--- src/rtl/sine_wave_sequencer_pkg.sv ---
// Shared types and constants for the sine wave sequencer.
package sine_wave_sequencer_pkg;

   typedef enum logic [1:0] {
      ST_IDLE,
      ST_LAUNCH,
      ST_WAIT,
      ST_EMIT
   } state_t;

   // pi/2 in unsigned 2.14 radians
   localparam logic [15:0] PI_OVER_2 = 16'h6488;

   localparam int DIV_DEFAULT = 32;

endpackage

--- src/rtl/sine_wave_sequencer_quadrant_mapper.sv ---
// Folds a 16-bit phase into a first-quadrant CORDIC angle
// plus a sign flag for the lower half of the circle.
module quadrant_mapper
   import sine_wave_sequencer_pkg::*;
(
   input  logic [15:0] phase,
   output logic [15:0] angle,
   output logic        negate
);

   logic [1:0]  quad;
   logic [13:0] frac;
   logic [14:0] folded;
   logic [29:0] prod;

   assign quad = phase[15:14];
   assign frac = phase[13:0];

   // quadrants 1 and 3 run the fraction backwards (mirror about pi/2)
   assign folded = quad[0] ? (15'd16384 - {1'b0, frac})
                           : {1'b0, frac};

   assign prod   = 30'(folded) * 30'(PI_OVER_2);
   assign angle  = prod[29:14];
   assign negate = quad[1];

endmodule

--- src/rtl/sine_wave_sequencer.sv ---
// Sample-rate sequencer: advances a phase accumulator every DIV cycles,
// drives an external CORDIC and emits signed sine samples.
module sine_wave_sequencer
   import sine_wave_sequencer_pkg::*;
#(
   parameter int DIV     = DIV_DEFAULT,
   parameter int PHASE_W = 16
) (
   input  logic              clk,
   input  logic              rst,
   input  logic              enable,
   input  logic [PHASE_W-1:0] step,
   output logic [15:0]       cordic_angle,
   output logic              cordic_start,
   input  logic [7:0]        cordic_sint,
   input  logic              cordic_done,
   output logic [7:0]        sample,
   output logic              sample_valid,
   output logic              busy,
   output logic              overrun
);

   localparam int CNT_W = $clog2(DIV);

   state_t             state;
   logic [CNT_W-1:0]   cnt;
   logic               tick;
   logic [PHASE_W-1:0] phase;
   logic               negate;
   logic [15:0]        map_angle;
   logic               map_negate;

   assign tick = enable && (cnt == CNT_W'(DIV - 1));

   always_ff @(posedge clk) begin
      if (rst) begin
         cnt <= '0;
      end else if (enable) begin
         cnt <= tick ? '0 : cnt + 1'b1;
      end
   end

   quadrant_mapper u_mapper (
      .phase  (phase),
      .angle  (map_angle),
      .negate (map_negate)
   );

   always_ff @(posedge clk) begin
      if (rst) begin
         state        <= ST_IDLE;
         phase        <= '0;
         cordic_angle <= '0;
         negate       <= 1'b0;
         cordic_start <= 1'b0;
         sample       <= '0;
         sample_valid <= 1'b0;
         busy         <= 1'b0;
         overrun      <= 1'b0;
      end else begin
         cordic_start <= 1'b0;
         sample_valid <= 1'b0;
         // a tick that finds a conversion in flight is lost
         if (tick && state != ST_IDLE) begin
            overrun <= 1'b1;
         end
         unique case (state)
            ST_IDLE: begin
               if (tick) begin
                  state        <= ST_LAUNCH;
                  phase        <= phase + step;
                  cordic_angle <= map_angle;
                  negate       <= map_negate;
                  cordic_start <= 1'b1;
                  busy         <= 1'b1;
               end
            end
            ST_LAUNCH: begin
               state <= ST_WAIT;
            end
            ST_WAIT: begin
               if (cordic_done) begin
                  state        <= ST_EMIT;
                  sample       <= negate ? -cordic_sint : cordic_sint;
                  sample_valid <= 1'b1;
               end
            end
            ST_EMIT: begin
               state <= ST_IDLE;
               busy  <= 1'b0;
            end
            default: begin
               state <= ST_IDLE;
            end
         endcase
      end
   end

endmodule

--- config.mk ---
export PLATFORM = ihp-sg13g2
export DESIGN_NAME = sine_wave_sequencer
export DESIGN_NICKNAME = d
export VERILOG_FILES = /design/src/rtl/sine_wave_sequencer_pkg.sv /design/src/rtl/sine_wave_sequencer_quadrant_mapper.sv /design/src/rtl/sine_wave_sequencer.sv
export SDC_FILE = /design/constraint.sdc
export NUM_CORES = 1
export LEC_CHECK = 0
export ABC_AREA = 1
export BUFFER_PORTS_ARGS = -buffer_cell sg13g2_buf_2
export CAP_MARGIN = 30
export CORE_ASPECT_RATIO = 1.2
export CORE_UTILIZATION = 50
export CTS_CLUSTER_DIAMETER = 30
export DETAILED_ROUTE_END_ITERATION = 8
export HOLD_SLACK_MARGIN = 0.03
export PLACE_DENSITY_LB_ADDON = 0.2
export SYNTH_ARGS = -nofsm -noshare
export SYNTH_HDL_FRONTEND = slang
export SYNTH_SLANG_ARGS = --single-unit
--- constraint.sdc ---
create_clock -name clk -period 8.2 [get_ports clk]
set_clock_uncertainty 0.05 [all_clocks]
set_input_delay 1.23 -clock clk [delete_from_list [all_inputs] [get_ports clk]]
set_output_delay 1.23 -clock clk [all_outputs]
set_load 0.005 [all_outputs]
--- ihp-sg13g2_excerpts/config.mk ---
# From ihp-sg13g2/config.mk (excerpt)
# A value set with ?= is a default, which the design's own settings replace.
export DONT_USE_CELLS += \
sg13g2_lgcp_1 \
sg13g2_sighold \
sg13g2_slgcp_1 \
sg13g2_dfrbp_2
export IO_PLACER_V ?= Metal2
export IO_PLACER_H ?= Metal3
export MIN_ROUTING_LAYER    ?= Metal2
export MAX_ROUTING_LAYER    ?= Metal5
--- ihp-sg13g2_excerpts/tech.lef ---
# From ihp-sg13g2/lef/sg13g2_tech.lef (excerpt)
LAYER Metal1
  TYPE ROUTING ;
  DIRECTION HORIZONTAL ;
  PITCH 0.42 ;
  WIDTH 0.16 ;
END Metal1
LAYER Metal2
  TYPE ROUTING ;
  DIRECTION VERTICAL ;
  PITCH 0.48 ;
  WIDTH 0.20 ;
END Metal2
LAYER Metal3
  TYPE ROUTING ;
  DIRECTION HORIZONTAL ;
  PITCH 0.42 ;
  WIDTH 0.20 ;
END Metal3
LAYER Metal4
  TYPE ROUTING ;
  DIRECTION VERTICAL ;
  PITCH 0.48 ;
  WIDTH 0.20 ;
END Metal4
LAYER Metal5
  TYPE ROUTING ;
  DIRECTION HORIZONTAL ;
  PITCH 0.42 ;
  WIDTH 0.20 ;
END Metal5
# From ihp-sg13g2/lef/sg13g2_stdcell.lef (excerpt)
SITE CoreSite
  CLASS CORE ;
  SIZE 0.48 BY 3.78 ;
END CoreSite
--- ihp-sg13g2_excerpts/setRC.tcl ---
# From ihp-sg13g2/setRC.tcl (excerpt)
# Resistance in kohm and capacitance in pF, per um of wire. Final timing uses extracted values instead.
set_layer_rc -layer Metal2 -resistance 2.53519E-03 -capacitance 1.69121E-04
set_layer_rc -layer Metal3 -resistance 1.54329E-03 -capacitance 1.82832E-04
set_layer_rc -layer Metal4 -resistance 6.31424E-04 -capacitance 1.66454E-04
set_layer_rc -layer Metal5 -resistance 6.84051E-04 -capacitance 8.57431E-05
set_wire_rc -signal -resistance 2.07259E-03 -capacitance 1.73072E-04
set_wire_rc -clock -resistance 2.48603E-03 -capacitance 1.44812E-04
--- ihp-sg13g2_excerpts/cells.lib ---
/* Parts of the Liberty data used for synthesis and timing (excerpt, values as in the source).
   Cells: for some kinds of gate, the type with the most instances after synthesis (run 1). It also
   covers part of the worst setup path after layout (run 1). Delay tables are given for some arcs of
   that path. Further tables are examples, with their first few index points only. Other cells,
   attributes and tables are omitted. */
/* ihp-sg13g2/lib/sg13g2_stdcell_typ_1p20V_25C.lib */
library (sg13g2_stdcell_typ_1p20V_25C) {
  delay_model : table_lookup;
  capacitive_load_unit (1,pf);
  leakage_power_unit : "1pW";
  time_unit : "1ns";
  voltage_unit : "1V";
  nom_temperature : 25;
  nom_voltage : 1.2;
  operating_conditions (sg13g2_stdcell_typ_1p20V_25C) {
    process : 1;
    temperature : 25;
    voltage : 1.2;
  }
  power_lut_template (POWER_7x7ds1) {
    variable_1 : input_transition_time;
    variable_2 : total_output_net_capacitance;
  }
  lu_table_template (TIMING_DELAY_7x7ds1) {
    variable_1 : input_net_transition;
    variable_2 : total_output_net_capacitance;
  }
  power_lut_template (passive_POWER_7x1ds1) {
    variable_1 : input_transition_time;
  }
  cell (sg13g2_a21oi_1) {
    area : 9.072;
    pin (Y) {
      direction : "output";
      function : "!((A1*A2)+B1)";
      timing () {
        related_pin : "A1";
        timing_sense : negative_unate;
        timing_type : combinational;
        cell_rise (TIMING_DELAY_7x7ds1) {
          index_1 ("0.0186, 0.0966, 0.174, 0.3294, 0.6408, 1.263, 2.5074");
          index_2 ("0.001, 0.0234, 0.039, 0.0648, 0.108, 0.18, 0.3");
          values ( \
            "0.0469102, 0.178703, 0.268736, 0.417645, 0.666346, 1.08112, 1.77306", \
            "0.0726478, 0.211162, 0.301619, 0.450773, 0.700058, 1.11469, 1.80719", \
            "0.0867366, 0.238452, 0.33006, 0.479457, 0.728737, 1.14493, 1.8359", \
            "0.104241, 0.286579, 0.384197, 0.536899, 0.787412, 1.20277, 1.8944", \
            "0.123357, 0.362764, 0.476565, 0.644055, 0.90416, 1.32262, 2.015", \
            "0.142695, 0.469674, 0.613915, 0.814119, 1.10644, 1.5496, 2.25152", \
            "0.167298, 0.610371, 0.806202, 1.06678, 1.42268, 1.93598, 2.69387" \
          );
        }
      }
    }
    pin (A1) {
      direction : "input";
      capacitance : 0.00301392;
      rise_capacitance : 0.00298592;
      fall_capacitance : 0.00304192;
    }
    pin (A2) {
      direction : "input";
      capacitance : 0.00304949;
      rise_capacitance : 0.00309582;
      fall_capacitance : 0.00300316;
    }
    pin (B1) {
      direction : "input";
      capacitance : 0.00287829;
      rise_capacitance : 0.0029488;
      fall_capacitance : 0.00280779;
    }
  }
  cell (sg13g2_buf_2) {
    area : 9.072;
    pin (X) {
      direction : "output";
      function : "A";
      timing () {
        related_pin : "A";
        timing_sense : positive_unate;
        timing_type : combinational;
        cell_rise (TIMING_DELAY_7x7ds1) {
          index_1 ("0.0186, 0.0966, 0.174, 0.3294, 0.6408, 1.263, 2.5074");
          index_2 ("0.001, 0.0468, 0.078, 0.1296, 0.216, 0.36, 0.6");
          values ( \
            "0.0560683, 0.126202, 0.169967, 0.241918, 0.362315, 0.562233, 0.895548", \
            "0.0935084, 0.164723, 0.20844, 0.280341, 0.400506, 0.601202, 0.934418", \
            "0.117733, 0.190429, 0.234213, 0.306203, 0.42641, 0.626761, 0.960431", \
            "0.152792, 0.229717, 0.272788, 0.344359, 0.46425, 0.664215, 0.997503", \
            "0.200937, 0.287749, 0.330368, 0.401223, 0.520785, 0.719891, 1.05289", \
            "0.26609, 0.368462, 0.411913, 0.48229, 0.601108, 0.800279, 1.13212", \
            "0.354724, 0.48041, 0.528316, 0.600564, 0.719995, 0.917843, 1.24889" \
          );
        }
      }
    }
    pin (A) {
      direction : "input";
      capacitance : 0.00261926;
      rise_capacitance : 0.002663;
      fall_capacitance : 0.00257552;
    }
  }
  cell (sg13g2_dfrbpq_1) {
    area : 48.9888;
    cell_leakage_power : 510.516;
    pin (Q) {
      direction : "output";
      function : "IQ";
    }
    pin (CLK) {
      direction : "input";
      capacitance : 0.00276968;
      rise_capacitance : 0.00296935;
      fall_capacitance : 0.00253673;
      internal_power () {
        rise_power (passive_POWER_7x1ds1) {
          index_1 ("0.0186, 0.0966, 0.174");
          values ( \
            "0.0110468, 0.0106605, 0.0106869" \
          );
        }
      }
    }
    pin (D) {
      direction : "input";
      capacitance : 0.00141962;
      rise_capacitance : 0.00140953;
      fall_capacitance : 0.00142972;
    }
    pin (RESET_B) {
      direction : "input";
      capacitance : 0.00508666;
      rise_capacitance : 0.00509659;
      fall_capacitance : 0.00507838;
    }
    ff (IQ,IQN) {
      clear : "RESET_B'";
      clocked_on : "CLK";
      next_state : "D";
    }
  }
  cell (sg13g2_inv_1) {
    area : 5.4432;
    cell_leakage_power : 63.0032;
    pin (Y) {
      direction : "output";
      function : "!(A)";
    }
    pin (A) {
      direction : "input";
      capacitance : 0.00286745;
      rise_capacitance : 0.0029192;
      fall_capacitance : 0.00281571;
    }
  }
  cell (sg13g2_nand2_1) {
    area : 7.2576;
    cell_leakage_power : 81.2456;
    pin (Y) {
      direction : "output";
      function : "!(A*B)";
      internal_power () {
        related_pin : "B";
        rise_power (POWER_7x7ds1) {
          index_1 ("0.0186, 0.0966, 0.174");
          index_2 ("0.001, 0.0234, 0.039");
          values ( \
            "0.00191815, 0.00206323, 0.00203896", \
            "0.00176814, 0.00192937, 0.00193448", \
            "0.00188254, 0.00186873, 0.00190522" \
          );
        }
      }
    }
    pin (A) {
      direction : "input";
      capacitance : 0.00288593;
      rise_capacitance : 0.00292764;
      fall_capacitance : 0.00284422;
    }
    pin (B) {
      direction : "input";
      capacitance : 0.00297812;
      rise_capacitance : 0.00309603;
      fall_capacitance : 0.0028602;
    }
  }
  cell (sg13g2_nand2b_1) {
    area : 9.072;
    pin (Y) {
      direction : "output";
      function : "!(!A_N*B)";
      timing () {
        related_pin : "B";
        timing_sense : negative_unate;
        timing_type : combinational;
        cell_fall (TIMING_DELAY_7x7ds1) {
          index_1 ("0.0186, 0.0966, 0.174, 0.3294, 0.6408, 1.263, 2.5074");
          index_2 ("0.001, 0.0234, 0.039, 0.0648, 0.108, 0.18, 0.3");
          values ( \
            "0.0378554, 0.132506, 0.196462, 0.302053, 0.478916, 0.773413, 1.26427", \
            "0.0611691, 0.167966, 0.232847, 0.338875, 0.515902, 0.81089, 1.30158", \
            "0.0754259, 0.198831, 0.266945, 0.37446, 0.551809, 0.846785, 1.33795", \
            "0.0940075, 0.24977, 0.326231, 0.441276, 0.622631, 0.918241, 1.40941", \
            "0.118875, 0.329258, 0.423382, 0.556032, 0.754215, 1.0608, 1.55492", \
            "0.15409, 0.447406, 0.570418, 0.737968, 0.97323, 1.31611, 1.83709", \
            "0.205912, 0.609021, 0.783527, 1.00924, 1.31097, 1.72908, 2.32408" \
          );
        }
      }
    }
    pin (A_N) {
      direction : "input";
      capacitance : 0.00224218;
      rise_capacitance : 0.0022721;
      fall_capacitance : 0.00221226;
    }
    pin (B) {
      direction : "input";
      capacitance : 0.00302537;
      rise_capacitance : 0.00314371;
      fall_capacitance : 0.00290704;
    }
  }
  cell (sg13g2_nor2_1) {
    area : 7.2576;
    cell_leakage_power : 82.9235;
    pin (Y) {
      direction : "output";
      function : "!(A+B)";
    }
    pin (A) {
      direction : "input";
      capacitance : 0.00304068;
      rise_capacitance : 0.00301218;
      fall_capacitance : 0.00306918;
    }
    pin (B) {
      direction : "input";
      capacitance : 0.00291906;
      rise_capacitance : 0.00299277;
      fall_capacitance : 0.00284534;
    }
  }
  cell (sg13g2_xnor2_1) {
    area : 14.5152;
    cell_leakage_power : 194.767;
    pin (Y) {
      direction : "output";
      function : "!(A^B)";
    }
    pin (A) {
      direction : "input";
      capacitance : 0.00562179;
      rise_capacitance : 0.00565498;
      fall_capacitance : 0.0055886;
    }
    pin (B) {
      direction : "input";
      capacitance : 0.00508831;
      rise_capacitance : 0.00510961;
      fall_capacitance : 0.00506701;
    }
  }
}
The excerpt's cells in the synthesized netlist (run 1)
{"cell": "nand2_1", "n": 210, "total_area_um2": 1524.1}
{"cell": "inv_1", "n": 76, "total_area_um2": 413.7}
{"cell": "xnor2_1", "n": 75, "total_area_um2": 1088.6}
{"cell": "nor2_1", "n": 52, "total_area_um2": 377.4}
{"cell": "dfrbpq_1", "n": 51, "total_area_um2": 2498.4}
{"cell": "a21oi_1", "n": 44, "total_area_um2": 399.2}
{"cell": "nand2b_1", "n": 32, "total_area_um2": 290.3}
{"cell": "buf_2", "n": 2, "total_area_um2": 18.1}
{"cell": "other types (25)", "n": 294, "total_area_um2": 3164.8}
{"cell": "total", "n": 836, "total_area_um2": 9774.7}

Cell delays on the worst setup path of the routed design (run 1)
Loads are pin plus wire capacitance. Wire resistance can move a delay away from a plain table lookup.
{"block": "layout_path_start", "path_type": "input port to flip-flop", "input_arrival_ns": 1.2300}
{"cell": "buf_2", "pins": "A -> X", "edge_in_out": "rise -> rise", "wire_delay_in_ns": 0.0000, "input_transition_ns": 0.0001, "load_cap_pF": 0.0108, "cell_delay_ns": 0.0621, "t_out_ns": 1.2922}
{"cell": "xor2_1", "pins": "B -> X", "edge_in_out": "rise -> rise", "wire_delay_in_ns": 0.0002, "input_transition_ns": 0.0321, "load_cap_pF": 0.0103, "cell_delay_ns": 0.1336, "t_out_ns": 1.4259}
{"cell": "nand2b_1", "pins": "B -> Y", "edge_in_out": "rise -> fall", "wire_delay_in_ns": 0.0001, "input_transition_ns": 0.1153, "load_cap_pF": 0.0038, "cell_delay_ns": 0.0782, "t_out_ns": 1.5042}
{"cell": "o21ai_1", "pins": "B1 -> Y", "edge_in_out": "fall -> rise", "wire_delay_in_ns": 0.0000, "input_transition_ns": 0.0454, "load_cap_pF": 0.0093, "cell_delay_ns": 0.0657, "t_out_ns": 1.5700}
{"cell": "nand2_1", "pins": "A -> Y", "edge_in_out": "rise -> fall", "wire_delay_in_ns": 0.0001, "input_transition_ns": 0.1277, "load_cap_pF": 0.0037, "cell_delay_ns": 0.0730, "t_out_ns": 1.6430}
{"cell": "o21ai_1", "pins": "B1 -> Y", "edge_in_out": "fall -> rise", "wire_delay_in_ns": 0.0000, "input_transition_ns": 0.0519, "load_cap_pF": 0.0097, "cell_delay_ns": 0.0696, "t_out_ns": 1.7126}
{"cell": "a21oi_1", "pins": "A1 -> Y", "edge_in_out": "rise -> fall", "wire_delay_in_ns": 0.0001, "input_transition_ns": 0.1290, "load_cap_pF": 0.0099, "cell_delay_ns": 0.1222, "t_out_ns": 1.8349}
{"cell": "a21oi_1", "pins": "A1 -> Y", "edge_in_out": "fall -> rise", "wire_delay_in_ns": 0.0001, "input_transition_ns": 0.0897, "load_cap_pF": 0.0110, "cell_delay_ns": 0.1320, "t_out_ns": 1.9670}
{"cell": "o21ai_1", "pins": "A2 -> Y", "edge_in_out": "rise -> fall", "wire_delay_in_ns": 0.0000, "input_transition_ns": 0.1160, "load_cap_pF": 0.0114, "cell_delay_ns": 0.1169, "t_out_ns": 2.0840}
{"cell": "a21oi_1", "pins": "A1 -> Y", "edge_in_out": "fall -> rise", "wire_delay_in_ns": 0.0001, "input_transition_ns": 0.0839, "load_cap_pF": 0.0114, "cell_delay_ns": 0.1320, "t_out_ns": 2.2161}
{"cell": "o21ai_1", "pins": "A2 -> Y", "edge_in_out": "rise -> fall", "wire_delay_in_ns": 0.0000, "input_transition_ns": 0.1191, "load_cap_pF": 0.0110, "cell_delay_ns": 0.1158, "t_out_ns": 2.3320}
{"cell": "o21ai_1", "pins": "B1 -> Y", "edge_in_out": "fall -> rise", "wire_delay_in_ns": 0.0001, "input_transition_ns": 0.0822, "load_cap_pF": 0.0047, "cell_delay_ns": 0.0611, "t_out_ns": 2.3932}
{"cell": "o21ai_1", "pins": "B1 -> Y", "edge_in_out": "rise -> fall", "wire_delay_in_ns": 0.0000, "input_transition_ns": 0.0856, "load_cap_pF": 0.0095, "cell_delay_ns": 0.0904, "t_out_ns": 2.4837}
{"cell": "a21oi_1", "pins": "A1 -> Y", "edge_in_out": "fall -> rise", "wire_delay_in_ns": 0.0001, "input_transition_ns": 0.0842, "load_cap_pF": 0.0093, "cell_delay_ns": 0.1196, "t_out_ns": 2.6034}
{"cell": "a21oi_1", "pins": "A1 -> Y", "edge_in_out": "rise -> fall", "wire_delay_in_ns": 0.0001, "input_transition_ns": 0.1029, "load_cap_pF": 0.0131, "cell_delay_ns": 0.1292, "t_out_ns": 2.7327}
{"cell": "o21ai_1", "pins": "A2 -> Y", "edge_in_out": "fall -> rise", "wire_delay_in_ns": 0.0001, "input_transition_ns": 0.1019, "load_cap_pF": 0.0086, "cell_delay_ns": 0.1455, "t_out_ns": 2.8782}
{"cell": "nand2_1", "pins": "A -> Y", "edge_in_out": "rise -> fall", "wire_delay_in_ns": 0.0001, "input_transition_ns": 0.1247, "load_cap_pF": 0.0125, "cell_delay_ns": 0.1197, "t_out_ns": 2.9980}
{"cell": "o21ai_1", "pins": "A2 -> Y", "edge_in_out": "fall -> rise", "wire_delay_in_ns": 0.0001, "input_transition_ns": 0.0969, "load_cap_pF": 0.0082, "cell_delay_ns": 0.1410, "t_out_ns": 3.1392}
{"cell": "xor2_1", "pins": "B -> X", "edge_in_out": "rise -> rise", "wire_delay_in_ns": 0.0001, "input_transition_ns": 0.1206, "load_cap_pF": 0.0059, "cell_delay_ns": 0.1412, "t_out_ns": 3.2805}
{"cell": "a22oi_1", "pins": "B2 -> Y", "edge_in_out": "rise -> fall", "wire_delay_in_ns": 0.0001, "input_transition_ns": 0.0764, "load_cap_pF": 0.0034, "cell_delay_ns": 0.0646, "t_out_ns": 3.3452}
{"block": "layout_path_end", "arrival_time_ns": 3.3452, "required_ns": 8.1985, "path_slack_ns": 4.8533}

==> run summary, run 1 <==
Hold-fix buffers, CTS: 0
Final setup fails: 0
Crit path arrival time: 3.35 ns
# Post-CTS Setup Buffers: 0
Final hold violations: 0
Nets@finish: 974
Crit end category: register
Initial DRC count: 219
Tot GR Track Use: 7.847%
Initial cell density of the core: 50.83%
Final instance count without filler cells: 949
Yosys warning count: 1
Max-fanout violation count: 0
# fillers: 1,217
Worst-Skew Late Latency: 0.18 ns
Power density over the cells: 47.26 mW/mm^2
Fmax: 298.8 MHz
WL/cell: 18.00 um
Critical Path RT: 8.20 ns
Buffers on Ports: 54
Antenna viol nets, final: 0
DRC viols: 0
VDD IR-drop max: 727.9 uV
Die W: 162.6 um
Reg clk slew, reported paths: 0.03 ns
Metal3 routed WL: 6805 um
Largest net degree at the start of global routing: 9
Syn Area/Cell: 11.69 sq um
Post_cts resized: 0
Metal2 WL: 9884 um
CTS tree: built
Status: finished, final reports clean
# IOs: 56
Max-slew violation count: 0
Antenna cells: 0
CTS H-tree lvls: 3
WHS: 0.2364 ns
Leakage: 562.3 nW
P&R area growth vs syn: 8.872%
Placed cell count: 935
Top layer in use: Metal4
Cells after Synth: 836
Crit path kind: in -> reg
Min cycle time layout: 3.347 ns
Core footprint: 0.01923 sq mm
GP Congestion: 0.4949
Die ar.: 0.03061 sq mm
Share of layout cells above drive strength 1: 12.01%
Setup repair after global routing missed its margin: false
Chip height: 188.2 um
Post-route clock period utilization: 40.81%
Final wirelength: 17,080 um
Via count: 5,034
Worst r2r path cells: 29
FP Rows: 40
N_taps: 0
Worst setup SP type: primary input
Post-synth top flop: dfrbpq_1
Final Util: 55.34%
Total of max-cap violations: 0
Power, Total: 503.0 uW
Metal4 wire len: 393 um
Pre-Repair DR Iteration Count: 4
Worst Tran Pin Value: 0.3472 ns
CTS Buf Count: 9
Setup_tns: 0 ns
CTS sink count: 51
Clock root cell: buf_8
CP max FO: 3
Post-synthesis sequential element count: 51
First-pass GRT wire length: 28,980 um
Yosys cell types: 33
Number of global-route vias before repair: 5,008
HP Class: reg -> reg
Hold path depth: 2
Rel. slew slack: 86.15%
Synthesized area: 0.009776 sq mm
Routed vias/inst: 5.305
Remaining Overflow, GRT: 0
Dpl hpwl: 14,190 um
Antenna violations before repair: 0
CTS max path bufs: 2
Sequential fraction of the synthesis area: 25.56%
[cell usage after synthesis (24+ instances only)]
cell	instances	area, sq um
o21ai_1	38	344.7
dfrbpq_1	51	2498
xor2_1	33	479.0
a21oi_1	44	399.2
nand3_1	63	571.5
nand2_2	24	261.3
nand2b_1	32	290.3
nor2_1	52	377.4
a22oi_1	35	379.7
xnor2_1	75	1089
inv_1	76	413.7
nand2_1	210	1524
[kinds of logic (layout without fill, tap and decap cells)]
logic type                count (synthesis)  in the layout  synth area share [%]
buffers and inverters                   114            177                 9.096
xor gates and xnor gates                108            108                 16.04
other                                     2             52                0.1485
AOI/OAI and AO/OA                       120            120                 11.88
and+or+nand+nor                         441            441                 37.27
DFF                                      51             51                 25.56
[worst paths after layout]
check                      to  slack [ns]     start
min reg2reg           overrun        0.24   overrun
max reg2reg  cordic_angle[13]        5.02  phase[0]
min                   overrun        0.24   overrun
max                 phase[14]        4.85   step[1]
[through the flow]
step	setup slack (ns)	instance area (sq um)
2_1_floorplan	5.050	10140
3_3_place_gp	4.805	10400
3_5_place_dp	4.730	10400
4_1_cts	4.863	10640
5_1_grt	4.598	10640
6_report	4.853	10640
[placed cells by master (no fill, tap or decap), types with 3 or more instances in the layout]
| cell | n |
|---|---|
| nor2_1 | 52 |
| dfrbpq_1 | 51 |
| inv_2 | 6 |
| inv_4 | 3 |
| nand4_1 | 4 |
| buf_8 | 9 |
| nand2_2 | 24 |
| nor3_1 | 16 |
| a21oi_1 | 44 |
| nand3b_1 | 4 |
| a21o_1 | 3 |
| nand2_1 | 210 |
| inv_1 | 81 |
| nor2_2 | 13 |
| buf_1 | 24 |
| buf_2 | 54 |
| xnor2_1 | 75 |
| tiehi | 51 |
| o21ai_1 | 38 |
| a22oi_1 | 35 |
| xor2_1 | 33 |
| nand3_1 | 63 |
| nand2b_1 | 32 |
| nor2b_1 | 11 |
[power breakdown]
part	switching [mW]	total, mW	internal (mW)
sequential	0.000209	0.338	0.337
combinational	0.0107	0.0183	0.00742
clock	0.0641	0.147	0.0827
total	0.0751	0.503	0.427
[flip-flops by register name, summed over array words and instances, names as in the netlist]
register	cells
cordic_start	1
negate	1
phase	16
cordic_angle	15
cnt	5
sample	8
state	2
busy	1
overrun	1
sample_valid	1
[worst max-delay path, stage by stage]
cell and delay (ns):
buf_2 0.06, xor2_1 0.13, nand2b_1 0.08, o21ai_1 0.07
nand2_1 0.07, o21ai_1 0.07, a21oi_1 0.12, a21oi_1 0.13
o21ai_1 0.12, a21oi_1 0.13, o21ai_1 0.12, o21ai_1 0.06
o21ai_1 0.09, a21oi_1 0.12, a21oi_1 0.13, o21ai_1 0.15
nand2_1 0.12, o21ai_1 0.14, xor2_1 0.14, a22oi_1 0.06
[routing by layer]
layer | track usage (%) | vias up
Metal1 | - | 2881
Metal5 | 0 | -
Metal4 | 0 | 0
Metal2 | 20.48 | 2098
Metal3 | 11.78 | 55
[final cells by class]
cell class | instances | area [sq um] | area share (%)
timing repair buffer | 78 | 664.1 | 6.239
sequential | 51 | 2498 | 23.47
tie | 52 | 377.4 | 3.546
clock buffer | 9 | 212.3 | 1.995
inverter | 85 | 489.9 | 4.603
clock inverter | 5 | 27.22 | 0.2557
multi-input combinational | 669 | 6374 | 59.89
No activity file was read; power rests on OpenSTA's default activity.
==> inputs of run 2 (changes only) <==
==> constraint.sdc (replaced) <==
create_clock -name clk -period 3 [get_ports clk]
set_clock_uncertainty 0.05 [all_clocks]
set_input_delay 0.45 -clock clk [delete_from_list [all_inputs] [get_ports clk]]
set_output_delay 0.45 -clock clk [all_outputs]
set_load 0.005 [all_outputs]
==> run summary, run 2 (synthesized netlist as in run 1, its figures left out) <==
HP Class: reg -> reg
Worst setup SP type: register
Power, Total: 1.377 mW
Leakage: 530.8 nW
Reg with most FFs: phase
Fmax: 354.4 MHz
N_taps: 0
Min cycle time layout: 2.821 ns
FP Rows: 40
Largest net degree at the start of global routing: 9
Crit path kind: reg -> reg
Crit-path leading delay family: simple AND/OR/NAND/NOR gates
Setup_tns: 0 ns
Chip height: 188.2 um
Worst Tran Pin Value: 0.2100 ns
DRC viols: 0
Final wirelength: 18,120 um
Core footprint: 0.01923 sq mm
CP max FO: 7
Max-slew violation count: 0
Critical Path RT: 3.00 ns
Routed vias/inst: 5.241
Final hold violations: 0
Antenna viol nets, final: 0
Buffers on Ports: 54
Initial DRC count: 252
Largest regs: phase (16), cordic_angle (15), sample (8)
WL/cell: 17.82 um
Share of layout cells above drive strength 1: 16.62%
Die ar.: 0.03061 sq mm
Rel. slew slack: 91.62%
CTS sink count: 51
Antenna violations before repair: 0
GP Congestion: 0.4953
CP peak stage delay: 0.21 ns
Nets@finish: 1,042
Crit path arrival time: 2.83 ns
Metal2 GRT Util: 20.53%
Most used cell, CP: nand2_2
Metal4 GRT Util: 0%
Post-route clock period utilization: 94.04%
Reg clk slew, reported paths: 0.03 ns
Max-fanout violation count: 0
CTS H-tree lvls: 3
Number of global-route vias before repair: 5,184
Total of max-cap violations: 0
Pre-Repair DR Iteration Count: 4
CTS max path bufs: 2
Worst-Skew Late Latency: 0.18 ns
Final setup fails: 0
First-pass GRT wire length: 29,380 um
Antenna cells: 0
Metal3 Track Usage GR: 12.15%
Clock root cell: buf_8
Bufs and invs on worst path: 4
Dpl hpwl: 14,660 um
Tot GR Track Use: 7.964%
GRT busiest layer: Metal2
Largest register FFs: 16
Die W: 162.6 um
P&R area growth vs syn: 15.94%
Setup repair after global routing missed its margin: true
CP max-delay cell: dfrbpq_2
Via count: 5,330
Power density over the cells: 121.5 mW/mm^2
CTS tree: built
Status: finished, final reports clean
Crit end category: register
CTS Buf Count: 9
Remaining Overflow, GRT: 0
VDD IR-drop max: 2129 uV
Most common cell after layout, fill and taps aside: nand2_1
Initial cell density of the core: 50.83%
Leading cell types in the layout, fill and taps excluded: nand2_1, inv_1, buf_1, xnor2_1, buf_2
# IOs: 56
==> run 2: cell types whose count changed in the layout (fill, tap and decap cells not counted), sizes merged <==
cell / before / now
buf: 87 / 155
==> run 2: area by class of cell <==
cell class | instances | area (sq um)
clock inverters | 5 | 27.22
tie cells | 52 | 377.4
repair buffers | 146 | 1210
flip-flops and latches | 51 | 2504
multi-input cells | 669 | 6510
inverters | 85 | 493.5
clock buffers | 9 | 212.3
fillers | 1177 | 7898
==> run 2: path summary, 6_finish.rpt <==
path	slack [ns]	cells after the start	endpoint	startpoint
worst max-delay path	0.18	28	cordic_angle[12]	phase[0]
worst min-delay path	0.23	2	overrun	overrun
worst min register to register	0.23	2	overrun	overrun
worst max register to register	0.18	28	cordic_angle[12]	phase[0]
==> run 2: repair_timing <==
item	4_1_cts	5_1_grt
pin swaps	1	49
hold endpoints to repair	0	0
hold buffers	0	0
resized for setup	0	45
setup buffers	5	43
endpoints found under the setup margin	3	11
==> run 2: tightest hold or removal path: stages, from the launching register on <==
cell	delay [ns]
dfrbpq_1	0.18
a21oi_1	0.04
nor2_1	0.03
==> run 2: report_power, final <==
group          total (mW)  internal (mW)  switching, mW
Clock               0.404          0.226          0.178
Combinational      0.0499         0.0203         0.0295
Sequential          0.923          0.922       0.000604
Total                1.38           1.17          0.208
==> run 2: routing by layer <==
metal   up-vias  routed length [um]
Metal4        0                 510
Metal1     3029                   -
Metal5        -                   0
Metal2     2216               10180
Metal3       85                7427
==> run 2: per-stage QoR <==
| stage | std cells | setup slack [ns] | area (sq um) | util [%] | hold WS [ns] |
|---|---|---|---|---|---|
| after global placement | 955 | -0.02406 | 10570 | 54.96 | 0.2241 |
| after detailed placement | 955 | -0.07032 | 10570 | 54.96 | 0.2267 |
| after global routing | 1017 | -0.1044 | 11330 | 58.93 | 0.2649 |
| final | 1017 | 0.1787 | 11330 | 58.93 | 0.2330 |
| after floorplan | 886 | 0.2422 | 10140 | - | 0.2193 |
| after CTS | 974 | 0.02278 | 10850 | 56.41 | 0.2355 |
==> inputs of run 3 (changes only) <==
--- a/config.mk
+++ b/config.mk
@@ -13,7 +13,7 @@
 export CTS_CLUSTER_DIAMETER = 30
 export DETAILED_ROUTE_END_ITERATION = 8
 export HOLD_SLACK_MARGIN = 0.03
-export PLACE_DENSITY_LB_ADDON = 0.2
+export PLACE_DENSITY_LB_ADDON = 0.12
 export SYNTH_ARGS = -nofsm -noshare
 export SYNTH_HDL_FRONTEND = slang
 export SYNTH_SLANG_ARGS = --single-unit
==> run summary, run 3 (synthesized netlist as in run 1, its figures left out) <==
Status: complete, but fails checks
Violated checks: setup timing
Chip height: 188.2 um
Critical Path RT: 3.01 ns
# IOs: 56
CTS H-tree lvls: 3
Antenna cells: 0
Post-route clock period utilization: 100.5%
CTS tree: built
CTS max path bufs: 2
Buffers on Ports: 54
Reg with most FFs: phase
DRC viols: 0
VDD IR-drop max: 6059 uV
Die W: 162.6 um
Most used cell, CP: nand2_2
Bufs and invs on worst path: 4
N_taps: 0
CP max FO: 4
Final hold violations: 0
CP peak stage delay: 0.20 ns
Min cycle time layout: 3.016 ns
Die ar.: 0.03061 sq mm
Rel. slew slack: 90.42%
WL/cell: 19.15 um
CTS Buf Count: 9
Dpl hpwl: 15,440 um
Initial cell density of the core: 50.83%
Worst setup SP type: register
Multi-input logic area: 0.006575 sq mm
Leakage: 519.4 nW
Worst-Skew Late Latency: 0.18 ns
# fillers: 1,143
Final Util: 60.32%
Core footprint: 0.01923 sq mm
Initial DRC count: 359
Metal2 WL: 11,370 um
Pre-Repair DR Iteration Count: 4
Largest regs: phase (16), cordic_angle (15), sample (8)
Largest net degree at the start of global routing: 9
Final worst slack: -0.01636 ns
HP Class: reg -> reg
Share of layout cells above drive strength 1: 18.54%
Most common cell after layout, fill and taps aside: nand2_1
Setup repair after global routing missed its margin: true
Fmax: 331.5 MHz
Via count: 5,816
Remaining Overflow, GRT: 0
Largest register FFs: 16
Antenna viol nets, final: 0
Crit end category: register
Power density over the cells: 118.5 mW/mm^2
Max-slew violation count: 0
Final setup fails: 1
Top layer in use: Metal4
GP Congestion: 0.4982
Crit path kind: reg -> reg
Antenna violations before repair: 0
Number of global-route vias before repair: 5,367
Final wirelength: 19,940 um
Crit-path leading delay family: simple AND/OR/NAND/NOR gates
Tot GR Track Use: 8.371%
Setup_tns: -0.01636 ns
FP Rows: 40
CTS sink count: 51
Metal3 routed WL: 7555 um
Clock root cell: buf_8
P&R area growth vs syn: 18.67%
Max-fanout violation count: 0
Reg clk slew, reported paths: 0.03 ns
Worst Tran Pin Value: 0.2402 ns
First-pass GRT wire length: 30,980 um
Crit path arrival time: 3.03 ns
Nets@finish: 1,066
Storage cell area: 0.002508 sq mm
Routed vias/inst: 5.587
CP max-delay cell: dfrbpq_2
Total of max-cap violations: 0
Leading cell types in the layout, fill and taps excluded: nand2_1, buf_1, inv_1, xnor2_1, buf_2
Metal4 wire len: 1011 um
-- run 3: power breakdown --
group	internal (mW)	switching, mW	total [mW]
Combinational	0.0203	0.0299	0.0503
Clock	0.226	0.175	0.402
Sequential	0.922	0.000645	0.923
-- run 3: worst paths after layout --
| kind | startpoint | to | slack [ns] | cells after the start |
|---|---|---|---|---|
| worst min register to register | overrun | overrun | 0.23 | 2 |
| worst max-delay path | phase[1] | cordic_angle[13] | -0.02 | 31 |
| worst max register to register | phase[1] | cordic_angle[13] | -0.02 | 31 |
| worst min-delay path | overrun | overrun | 0.23 | 2 |
-- run 3: worst reg2reg max path: cells and delay by family (launching register included) --
kind | cells | stage delay, ns
AND/OR/NAND/NOR | 23 | 1.85
XOR/XNOR | 3 | 0.41
buffers and inverters | 4 | 0.33
flip-flops | 1 | 0.20
AO/OA/AOI/OAI | 1 | 0.06
-- run 3: metrics by stage --
| stage | hold WS [ns] | setup slack (ns) | total power, mW | cells | instance area (sq um) |
|---|---|---|---|---|---|
| final | 0.2337 | -0.01636 | 1.375 | 1041 | 11600 |
| after global routing | 0.2497 | -0.2627 | 1.418 | 1041 | 11600 |
| after CTS | 0.2405 | 0.005568 | 1.385 | 969 | 10790 |
| after detailed placement | 0.2317 | 0.007771 | 0.9810 | 951 | 10520 |
| after global placement | 0.2199 | 0.1259 | 0.9795 | 951 | 10520 |
| after floorplan | 0.2193 | 0.2422 | 0.9613 | 886 | 10140 |
-- run 3: repair_timing --
| action | in CTS | in global routing |
|---|---|---|
| setup buffers | 4 | 72 |
| hold buffers | 0 | 0 |
| hold endpoints to repair | 0 | 0 |
| pin swaps | 3 | 65 |
| setup endpoints to repair | 2 | 10 |
| gates resized for setup | 0 | 68 |
-- run 3: final cells by class --
cell class | count | area share, %
clock inverter | 5 | 0.2346
tie | 52 | 3.253
clock buffer | 9 | 1.830
sequential | 51 | 21.61
multi-input combinational | 669 | 56.68
inverter | 85 | 4.285
timing repair buffer | 170 | 12.11
-- run 3: layer usage --
metal,GRT usage [%],up-vias
Metal5,0,-
Metal4,0.02921,0
Metal3,12.15,196
Metal2,22.35,2544
Metal1,-,3076
